## config.mk

```make
export PLATFORM = asap7
export DESIGN_NAME = mem_arbiter
export DESIGN_NICKNAME = d
export VERILOG_FILES = /design/src/rtl/mem_arbiter.sv
export SDC_FILE = /design/constraint.sdc
export NUM_CORES = 1
export LEC_CHECK = 0
export ABC_AREA = 1
export BUFFER_PORTS_ARGS = -buffer_cell BUFx3_ASAP7_75t_R
export CAP_MARGIN = 15
export CORE_MARGIN = 1
export CORE_UTILIZATION = 57
export CORNER = TC
export CTS_BUF_LIST = BUFx4_ASAP7_75t_R BUFx8_ASAP7_75t_R BUFx16f_ASAP7_75t_R
export DETAILED_ROUTE_END_ITERATION = 6
export GPL_TIMING_DRIVEN = 0
export PLACE_DENSITY = 0.95
export SYNTH_ARGS = -nofsm -noshare
export SYNTH_HDL_FRONTEND = slang
export SYNTH_SLANG_ARGS = --single-unit
```

## constraint.sdc

```tcl
# times in ps, capacitances in fF
create_clock -name clk -period 360 [get_ports clk]
set_clock_uncertainty 10 [all_clocks]
set_input_delay 18 -clock clk [delete_from_list [all_inputs] [get_ports clk]]
set_output_delay 18 -clock clk [all_outputs]
set_load 0.5 [all_outputs]
```

## src/rtl/mem_arbiter.sv

```systemverilog
// Round-robin arbiter that shares one fixed-latency memory between an
// instruction-fetch port (read-only) and a data port (read/write).
module mem_arbiter #(
  parameter int unsigned LATENCY = 4
) (
  input  logic        clk,
  input  logic        rst,
  input  logic        i_req,
  input  logic [15:0] i_addr,
  output logic        i_ack,
  output logic [15:0] i_rdata,
  input  logic        d_req,
  input  logic        d_wr,
  input  logic [15:0] d_addr,
  input  logic [15:0] d_wdata,
  output logic        d_ack,
  output logic [15:0] d_rdata,
  output logic        mem_enable,
  output logic        mem_wr,
  output logic [15:0] mem_addr,
  output logic [15:0] mem_data_in,
  input  logic [15:0] mem_data_out,
  output logic        busy
);

  typedef enum logic [1:0] {IDLE = 2'd0, ACCESS = 2'd1, RESP = 2'd2} state_e;
  typedef enum logic {OWN_I = 1'b0, OWN_D = 1'b1} owner_e;

  localparam logic [3:0] CNT_LAST = 4'(LATENCY - 1);

  state_e      state_q, state_d;
  owner_e      owner_q, owner_d;
  owner_e      last_owner_q, last_owner_d;
  logic [3:0]  cnt_q, cnt_d;
  logic [15:0] addr_q, addr_d;
  logic [15:0] wdata_q, wdata_d;
  logic        wr_q, wr_d;
  logic [15:0] i_rdata_q, i_rdata_d;
  logic [15:0] d_rdata_q, d_rdata_d;
  logic        grant_data;

  // NOTE: sequential state uses non-blocking assignments so every flop
  // samples the pre-edge values regardless of statement order.
  always_ff @(posedge clk) begin
    if (rst) begin
      state_q      <= IDLE;
      owner_q      <= OWN_I;
      last_owner_q <= OWN_I;
      cnt_q        <= '0;
      addr_q       <= '0;
      wdata_q      <= '0;
      wr_q         <= 1'b0;
      i_rdata_q    <= '0;
      d_rdata_q    <= '0;
    end else begin
      state_q      <= state_d;
      owner_q      <= owner_d;
      last_owner_q <= last_owner_d;
      cnt_q        <= cnt_d;
      addr_q       <= addr_d;
      wdata_q      <= wdata_d;
      wr_q         <= wr_d;
      i_rdata_q    <= i_rdata_d;
      d_rdata_q    <= d_rdata_d;
    end
  end

  // NOTE: every signal written here gets a default first, so no path can
  // leave one unassigned and infer a latch.
  always_comb begin
    state_d      = state_q;
    owner_d      = owner_q;
    last_owner_d = last_owner_q;
    cnt_d        = cnt_q;
    addr_d       = addr_q;
    wdata_d      = wdata_q;
    wr_d         = wr_q;
    i_rdata_d    = i_rdata_q;
    d_rdata_d    = d_rdata_q;
    grant_data   = 1'b0;

    unique case (state_q)
      IDLE: begin
        if (i_req || d_req) begin
          // On a tie the port that did not own the last access wins.
          grant_data = d_req && (!i_req || last_owner_q == OWN_I);
          if (grant_data) begin
            owner_d = OWN_D;
            addr_d  = d_addr;
            wdata_d = d_wdata;
            wr_d    = d_wr;
          end else begin
            owner_d = OWN_I;
            addr_d  = i_addr;
            wdata_d = '0;
            wr_d    = 1'b0;
          end
          last_owner_d = owner_d;
          cnt_d        = '0;
          state_d      = ACCESS;
        end
      end
      ACCESS: begin
        if (cnt_q == CNT_LAST) begin
          if (owner_q == OWN_D) d_rdata_d = mem_data_out;
          else                  i_rdata_d = mem_data_out;
          cnt_d   = '0;
          state_d = RESP;
        end else begin
          cnt_d = cnt_q + 4'd1;
        end
      end
      RESP:    state_d = IDLE;
      default: state_d = IDLE;
    endcase
  end

  assign busy        = (state_q != IDLE);
  assign mem_enable  = (state_q == ACCESS);
  assign mem_wr      = mem_enable & wr_q;
  assign mem_addr    = mem_enable ? addr_q  : '0;
  assign mem_data_in = mem_enable ? wdata_q : '0;
  assign i_ack       = (state_q == RESP) && (owner_q == OWN_I);
  assign d_ack       = (state_q == RESP) && (owner_q == OWN_D);
  assign i_rdata     = i_rdata_q;
  assign d_rdata     = d_rdata_q;

endmodule

```

==> results of run 1 <==
## layout make-up
cell class / instances / area [sq um] / share of cell area
Buffer: 35 / 3.34 / 0.0390
Inverter: 44 / 1.98 / 0.0232
Multi-Input combinational cell: 278 / 30.6 / 0.357
Clock inverter: 5 / 0.321 / 0.00375
Tap cell: 72 / 2.10 / 0.0245
Sequential cell: 72 / 21.0 / 0.245
Timing Repair Buffer: 314 / 24.9 / 0.291
Clock buffer: 11 / 1.41 / 0.0165
## cell families (layout without fill, tap and decap cells)
logic type	Yosys count	after routing	synth area share
and+or+nand+nor	139	139	0.261
AOI/OAI and AO/OA	138	138	0.273
buffers and inverters	79	409	0.0935
DFF	72	72	0.369
xor gates and xnor gates	1	1	0.00282
## synthesized netlist by cell type (all sizes together)
cell	number
DFFHQN	72
OA21	3
OR2	17
AO21	17
AND3	3
AOI21	84
OAI21	33
NOR3	1
NAND3	32
NAND2	41
INV	44
AND2	2
OA211	1
NOR2	41
BUF	35
XOR2	1
OR3	2
## through the flow
stage,TNS [ps],cell area (sq um),hold WS [ps]
2_1_floorplan,0,56.9,16.6
3_3_place_gp,0,70.9,32.7
3_5_place_dp,0,70.9,33.2
4_1_cts,0,82.2,-28.1
5_1_grt,-148,85.6,-1.10
6_report,-4.61,85.6,1.66
## power by group
part           leakage [nW]  internal (W)  switching, W  total (W)
combinational          65.2     0.0000747     0.0000769   0.000152
sequential             16.0      0.000248    0.00000835   0.000257
clock                  2.13     0.0000772     0.0000888   0.000166
## state kept, by name, indices dropped and copies added (netlist names)
name	count
addr_q	16
cnt_q	4
d_rdata	16
i_rdata	16
last_owner_q	1
state_q	2
wdata_q	16
wr_q	1
## worst paths after layout
kind / from / to / slack, ps / cells after the start
worst min-delay path: d_addr[10] / addr_q[10] / 2 / 5
worst max-delay path: state_q[0] / mem_data_in[0] / -4 / 6
worst max register to register: state_q[1] / addr_q[1] / 60 / 8
worst min register to register: d_rdata[4] / d_rdata[4] / 54 / 3
## routing by layer
layer	up-vias	wire [microns]
M1	2038	-
M2	2859	573
M3	458	964
M4	100	195
M5	2	102
M6	0	0
M7	-	0
## worst max-delay path: stages, from the launching register on
cell	delay, ps
DFFHQNx1	77
INVx1	27
NAND2x2	22
BUFx2	42
BUFx2	53
NOR2x1	25
BUFx3	23
==> impl_metrics.json, run 1 <==
{
  "pre_cts_ws_ps": 87.7,
  "start_util": 0.589,
  "hold_buffers": 132,
  "post-cts-setup-buffers": 0,
  "antenna_cells": 0,
  "clk_latency_ps": 63,
  "max-clock-path-buffers": 2,
  "drive_above_1_share": 0.523,
  "leakagePower_nw": 83.3,
  "synth.top_cell.area_share": 0.369,
  "power_w": 0.000574,
  "hpwlAfterDp_microns": 992,
  "cts.clk_slew.worst_paths_ps": 24,
  "finalCritPeriodShare": 1.01,
  "period_needed_ps": 364,
  "syn_to_final_growth_pct": 50.5,
  "hold_path_class": "in -> reg",
  "fmax_ghz": 2.75,
  "crit_path_end_kind": "output pin",
  "final_core_util": 0.886,
  "outcome": "finished, violations left",
  "violations": "negative setup slack",
  "cts_tree": "built",
  "grt.overflow.total": 0,
  "core_area_sq_um": 96.6,
  "final_cells": 831,
  "grt.busiest_layer": "M3",
  "grt_pass1_wl_mm": 2.56,
  "cts-htree-levels": 3,
  "layout_common_cells": "BUFx2 (199), BUFx3 (142), AOI21x1 (84), DFFHQNx1 (72)",
  "post_cts_resized": 0,
  "setup_viol": 2,
  "crit_path_start_kind": "register",
  "ys_types": 25,
  "grtUsagem2": 0.270,
  "dp_cells": 637,
  "worstSetupPathType": "reg -> out",
  "fillers": 285,
  "slew_viol_final": 0,
  "cp.arrival_ps": 336,
  "die_h_microns": 12.0,
  "worst_slack_ps": -4.00,
  "via_per_inst": 6.57,
  "drt_iter0_markers": 78,
  "row_count": 36,
  "cts_buffers": 9,
  "synth_warnings": 1,
  "synthCells": 429,
  "fp.dieW_microns": 12.0,
  "drc": 0,
  "syn_avg_cell_area_sq_um": 0.133,
  "cts_sinks": 72,
  "powerDensity_nw_per_um2": 6710,
  "cp_max_fo": 10,
  "cts_root_buf": "BUFx4",
  "required_ps": 332,
  "place_congestion": 0.532,
  "postRouteWirelength_mm": 1.84,
  "synth_area_sq_um": 56.9,
  "first_pass_iters": 4,
  "wire_per_inst_microns": 2.21,
  "tightest_slew_ps": 74.1,
  "ios": 138,
  "maxCapViolations": 0,
  "nNetsFinal": 823,
  "grt_max_degree": 13,
  "syn_nets": 498,
  "synth_seq_area_share": 0.369,
  "dr_total_vias": 5457,
  "synth_area_leaders": "DFFHQNx1 (37%), AOI21x1 (17%), NAND3x1 (9.0%)",
  "use_m4": 0.0494,
  "ant_nets": 0,
  "final_common_cell": "BUFx2",
  "die_area_sq_um": 144,
  "grtUsagem3": 0.294,
  "irDropWorstVdd_mv": 2.83,
  "io_buffers": 136,
  "relSlewSlack": 0.769,
  "hold_viol": 0,
  "ys_seq_elements": 72,
  "synth_top_area_cell": "DFFHQNx1",
  "first_global_vias": 5081,
  "grt.total_usage": 0.138
}
Note: power is estimated with default switching activity, not from simulation.
==> inputs of run 2 (changes only) <==
--- a/config.mk
+++ b/config.mk
@@ -14,7 +14,7 @@
 export CTS_BUF_LIST = BUFx4_ASAP7_75t_R BUFx8_ASAP7_75t_R BUFx16f_ASAP7_75t_R
 export DETAILED_ROUTE_END_ITERATION = 6
 export GPL_TIMING_DRIVEN = 0
-export PLACE_DENSITY = 0.95
+export PLACE_DENSITY = 0.9
 export SYNTH_ARGS = -nofsm -noshare
 export SYNTH_HDL_FRONTEND = slang
 export SYNTH_SLANG_ARGS = --single-unit
==> run 2 against run 1 <==
Against the previous run: the flow finishes with violations (negative hold slack); sequential power about the same; critical path depth unchanged; clock-buffer cell count up 5; worst setup slack better by 6.2 ps; total power up 5.8%; final area down 0.37%; combinational power about the same; sequential cell count unchanged; die area unchanged; non-clock buffer count down 11; via count up 0.55%; cell count down 1.3%.
==> impl_metrics.json, run 2 (synthesis results as in run 1) <==
{
  "die_h_microns": 12.0,
  "pre_cts_ws_ps": 87.6,
  "post_cts_resized": 0,
  "power_w": 0.000608,
  "final_common_cell": "BUFx2",
  "nNetsFinal": 812,
  "core_area_sq_um": 96.6,
  "crit_path_end_kind": "output pin",
  "hold_path_class": "in -> reg",
  "dp_cells": 637,
  "final_cells": 820,
  "fillers": 301,
  "outcome": "finished, violations left",
  "violations": "negative hold slack",
  "place_congestion": 0.551,
  "io_buffers": 136,
  "hold_viol": 1,
  "finalCritPeriodShare": 0.994,
  "postRouteWirelength_mm": 1.79,
  "ant_nets": 0,
  "hp-start": "d_addr[15]",
  "grt.total_usage": 0.128,
  "via_per_inst": 6.69,
  "cts_tree": "built",
  "holdWs_ps": -0.121,
  "post-cts-setup-buffers": 0,
  "drive_above_1_share": 0.516,
  "first_global_vias": 5053,
  "required_ps": 332,
  "fmax_ghz": 2.79,
  "hpwlAfterDp_microns": 963,
  "start_util": 0.589,
  "die_area_sq_um": 144,
  "cp.arrival_ps": 330,
  "dr_total_vias": 5487,
  "crit_path_start_kind": "register",
  "period_needed_ps": 358,
  "cts.clk_slew.worst_paths_ps": 25,
  "setup_viol": 0,
  "worst_slack_ps": 2.22,
  "antenna_cells": 0,
  "crit_path_start": "state_q[0]",
  "cts_sinks": 72,
  "cts_buffers": 9,
  "worstSetupPathType": "reg -> out",
  "leakagePower_nw": 82.9,
  "grt_max_degree": 12,
  "r2r_start": "state_q[1]",
  "final_core_util": 0.883,
  "powerDensity_nw_per_um2": 7130,
  "cts_root_buf": "BUFx4",
  "slew_viol_final": 0,
  "layout_common_cells": "BUFx2 (188), BUFx3 (142), AOI21x1 (84), DFFHQNx1 (72)",
  "row_count": 36,
  "first_pass_iters": 4,
  "ios": 138,
  "fp.dieW_microns": 12.0,
  "cp_max_fo": 10,
  "grt.overflow.total": 0,
  "wire_per_inst_microns": 2.18,
  "syn_to_final_growth_pct": 49.9,
  "relSlewSlack": 0.767,
  "clk_latency_ps": 63,
  "drc": 0,
  "irDropWorstVdd_mv": 2.68,
  "max-clock-path-buffers": 2,
  "maxCapViolations": 0,
  "cts-htree-levels": 3,
  "drt_iter0_markers": 103,
  "tightest_slew_ps": 74.6,
  "grt_pass1_wl_mm": 2.41
}
[run 2: cell types whose count changed in the layout (fill, tap and decap cells not counted), sizes merged]
cell | previous run | this run
INV | 49 | 44
BUF | 360 | 354
[run 2: worst max-delay path, stage by stage (launching register included)]
cell and delay, ps:
DFFHQNx1 75, INVx1 27, NAND2x2 21, BUFx2 43, BUFx2 52, NOR2x1 24
BUFx3 22
[run 2: metrics by stage]
step                      instance area, sq um  setup TNS, ps
after global placement                    70.9              0
after CTS                                 82.7              0
after floorplan                           56.9              0
final                                     85.3              0
after global routing                      85.3          -24.3
after detailed placement                  70.9              0
[run 2: final timing paths]
check | end | slack [ps] | cells past startpoint
worst max-delay path | mem_addr[5] | 2 | 6
worst max register to register | addr_q[1] | 68 | 8
worst min-delay path | addr_q[15] | -0.1 | 5
worst min register to register | d_rdata[7] | 53 | 3
[run 2: power breakdown]
group / internal [W] / total [W] / leakage [nW] / switching [W]
Clock: 0.000115 / 0.000202 / 2.90 / 0.0000876
Sequential: 0.000248 / 0.000256 / 16.0 / 0.00000819
Combinational: 0.0000730 / 0.000149 / 64.0 / 0.0000761
[run 2: what timing repair did]
action,4_1_cts,5_1_grt
setup endpoints to repair,0,0
hold buffers,131,36
endpoints found under the hold margin,69,28
[run 2: per-layer routing]
metal / wire [microns] / vias to the layer above / GRT usage / share of wire
M4: 201 / 129 / 0.0429 / 0.11
M7: 0 / - / 0 / 0
M5: 119 / 0 / 0.0488 / 0.067
M3: 948 / 501 / 0.285 / 0.53
M6: 0 / 0 / 0 / 0
M1: - / 2016 / - / -
M2: 519 / 2841 / 0.241 / 0.29
[run 2: layout make-up]
type | count | area (sq um) | share of cell area
plain buffers | 35 | 3.34 | 0.0392
clock buffers | 16 | 2.22 | 0.0260
inverters | 44 | 1.98 | 0.0233
multi-input cells | 278 | 30.6 | 0.359
flip-flops and latches | 72 | 21.0 | 0.246
well taps | 72 | 2.10 | 0.0246
repair buffers | 303 | 24.1 | 0.282
==> inputs of run 3 (changes only) <==
--- a/config.mk
+++ b/config.mk
@@ -6,7 +6,7 @@
 export NUM_CORES = 1
 export LEC_CHECK = 0
 export ABC_AREA = 1
-export BUFFER_PORTS_ARGS = -buffer_cell BUFx3_ASAP7_75t_R
+export BUFFER_PORTS_ARGS = -buffer_cell BUFx2_ASAP7_75t_R
 export CAP_MARGIN = 15
 export CORE_MARGIN = 1
 export CORE_UTILIZATION = 57
@@ -15,6 +15,7 @@
 export DETAILED_ROUTE_END_ITERATION = 6
 export GPL_TIMING_DRIVEN = 0
 export PLACE_DENSITY = 0.9
+export SKIP_CTS_REPAIR_TIMING = 1
 export SYNTH_ARGS = -nofsm -noshare
 export SYNTH_HDL_FRONTEND = slang
 export SYNTH_SLANG_ARGS = --single-unit
==> run 3 against run 2 <==
Against the previous run: clock power decreased by 8%; sequential share of layout area increased by 1.5 points; sequential cell count unchanged; the flow still finishes with violations (negative hold slack); sequential power about the same; hold slack got worse by 22 ps; largest power group unchanged; critical path type unchanged.
==> impl_metrics.json, run 3 (synthesis results as in run 1) <==
{
  "outcome": "finished, violations left",
  "violations": "negative hold slack",
  "combPwrFrac": 0.229,
  "drc": 0,
  "start_util": 0.589,
  "period_needed_ps": 350,
  "hold_viol": 22,
  "crit_family": "buffers and inverters",
  "p_clk_frac": 0.323,
  "core_area_sq_um": 96.6,
  "p_int_w": 0.000411,
  "ant_nets": 0,
  "grt_pass1_wl_mm": 1.96,
  "die_area_sq_um": 144,
  "critical_path.cell_chain": "INVx1 > NAND2x2 > BUFx2 > BUFx2 > NOR2x1 > BUFx2",
  "cts_sinks": 72,
  "postRouteWirelength_mm": 1.50,
  "relSlewSlack": 0.769,
  "first_global_vias": 4290,
  "rr_endpoint": "addr_q[12]",
  "seqPwrFrac": 0.448,
  "dr_total_vias": 5042,
  "io_buffers": 136,
  "pre_cts_ws_ps": 87.1,
  "cpMostUsedCell": "BUFx2",
  "cts_buffers": 9,
  "place_congestion": 0.553,
  "first_pass_iters": 4,
  "path_buf_inv": 4,
  "worstSetupPathType": "reg -> out",
  "cts.clk_slew.worst_paths_ps": 23,
  "irDropWorstVdd_mv": 3.44,
  "grt_max_degree": 12,
  "hold_depth": 3,
  "hp-start": "mem_data_out[6]",
  "wire_per_inst_microns": 1.91,
  "powerDensity_nw_per_um2": 7100,
  "hpwlAfterDp_microns": 967,
  "worst_slack_ps": 9.85,
  "swShare": 0.281,
  "antenna_cells": 0,
  "row_count": 36,
  "setup_viol": 0,
  "crit_path_end_kind": "output pin",
  "power.switching_w": 0.000160,
  "fp.dieW_microns": 12.0,
  "cts_root_buf": "BUFx4",
  "cts_tree": "built",
  "min_to": "d_rdata[6]",
  "syn_to_final_growth_pct": 41.5,
  "drive_above_1_share": 0.492,
  "max-clock-path-buffers": 2,
  "hold_path_class": "in -> reg",
  "leakagePower_nw": 73.6,
  "clk_latency_ps": 63,
  "slew_viol_final": 0,
  "grt.overflow.total": 0,
  "r2r_slack_ps": 76,
  "die_h_microns": 12.0,
  "final_common_cell": "BUFx2",
  "maxCapViolations": 0,
  "ios": 138,
  "nNetsFinal": 776,
  "ff2ff_path_depth": 9,
  "cp.arrival_ps": 322,
  "holdWs_ps": -21.8,
  "finalCritPeriodShare": 0.973,
  "crit_path_start_kind": "register",
  "required_ps": 332,
  "power_w": 0.000571,
  "fillers": 365,
  "slowest_stage": "DFFHQNx1",
  "cp_max_fo": 10,
  "r2r_start": "last_owner_q",
  "cts-htree-levels": 3,
  "fmax_ghz": 2.86,
  "cp_slowest_stage_delay_ps": 74,
  "layout_common_cells": "BUFx2 (288), AOI21x1 (84), DFFHQNx1 (72), INVx1 (40), NOR2x1 (40)",
  "tightest_slew_ps": 74.0,
  "via_per_inst": 6.43,
  "drt_iter0_markers": 73,
  "grt.total_usage": 0.103
}
==> run 3: cell count changes in the layout (fill, tap and decap cells not counted), sizes merged <==
cell / previous run / this run
BUF: 354 / 317
INV: 44 / 45
==> run 3: cell type report <==
| cell class | instances | area (sq um) | area share |
|---|---|---|---|
| inverters | 44 | 1.98 | 0.0246 |
| multi-input cells | 278 | 30.6 | 0.380 |
| plain buffers | 35 | 3.34 | 0.0415 |
| repair buffers | 267 | 19.5 | 0.242 |
| flip-flops and latches | 72 | 21.0 | 0.261 |
| clock buffers | 15 | 1.97 | 0.0245 |
| well taps | 72 | 2.10 | 0.0261 |
| clock inverters | 1 | 0.0583 | 0.000725 |
==> run 3: metrics by stage <==
stage | utilization | setup TNS [ps] | cell area, sq um | std cells
CTS | 0.734 | 0 | 70.9 | 653
global placement | 0.713 | 0 | 68.9 | 637
floorplan | - | 0 | 56.9 | 429
finish | 0.833 | 0 | 80.5 | 784
global route | 0.833 | -0.855 | 80.5 | 784
detailed placement | 0.713 | 0 | 68.9 | 637
==> run 3: worst register-to-register path, stage by stage, from the launching register on <==
cell and delay, ps:
DFFHQNx1 55, BUFx6f 26, OA21x2 28, BUFx6f 22, INVx2 28, BUFx4f 36, AOI21x1 13, BUFx2 22
AOI21x1 12, BUFx2 21
==> run 3: how the worst max path moves through the flow <==
stage	start	to	slack, ps	cells past startpoint
floorplan	cnt_q[0]	i_rdata[14]	123	7
global placement	state_q[0]	mem_data_in[7]	90	6
detailed placement	state_q[0]	mem_addr[1]	87	6
CTS	state_q[0]	mem_data_in[2]	15	6
global route	state_q[0]	mem_addr[0]	-0.9	6
finish	state_q[0]	mem_addr[0]	10	6
==> run 3: power by group through the flow <==
stage                     sequential, W  clock, W  combinational, W
after global placement         0.000265         0         0.0000987
after global routing           0.000256  0.000192          0.000135
after CTS                      0.000256  0.000184          0.000100
after floorplan                0.000265         0         0.0000698
final                          0.000256  0.000185          0.000131
after detailed placement       0.000265         0         0.0000999
==> run 3: metal layers <==
metal  wire, microns  global-route usage  up-vias  share of wire
M1                 -                   -     1944              -
M2               491               0.213     2658           0.33
M3               781               0.203      359           0.52
M4               151              0.0407       81           0.10
M5                73              0.0502        0          0.049
M6                 0                   0        0              0
M7                 0                   0        -              0
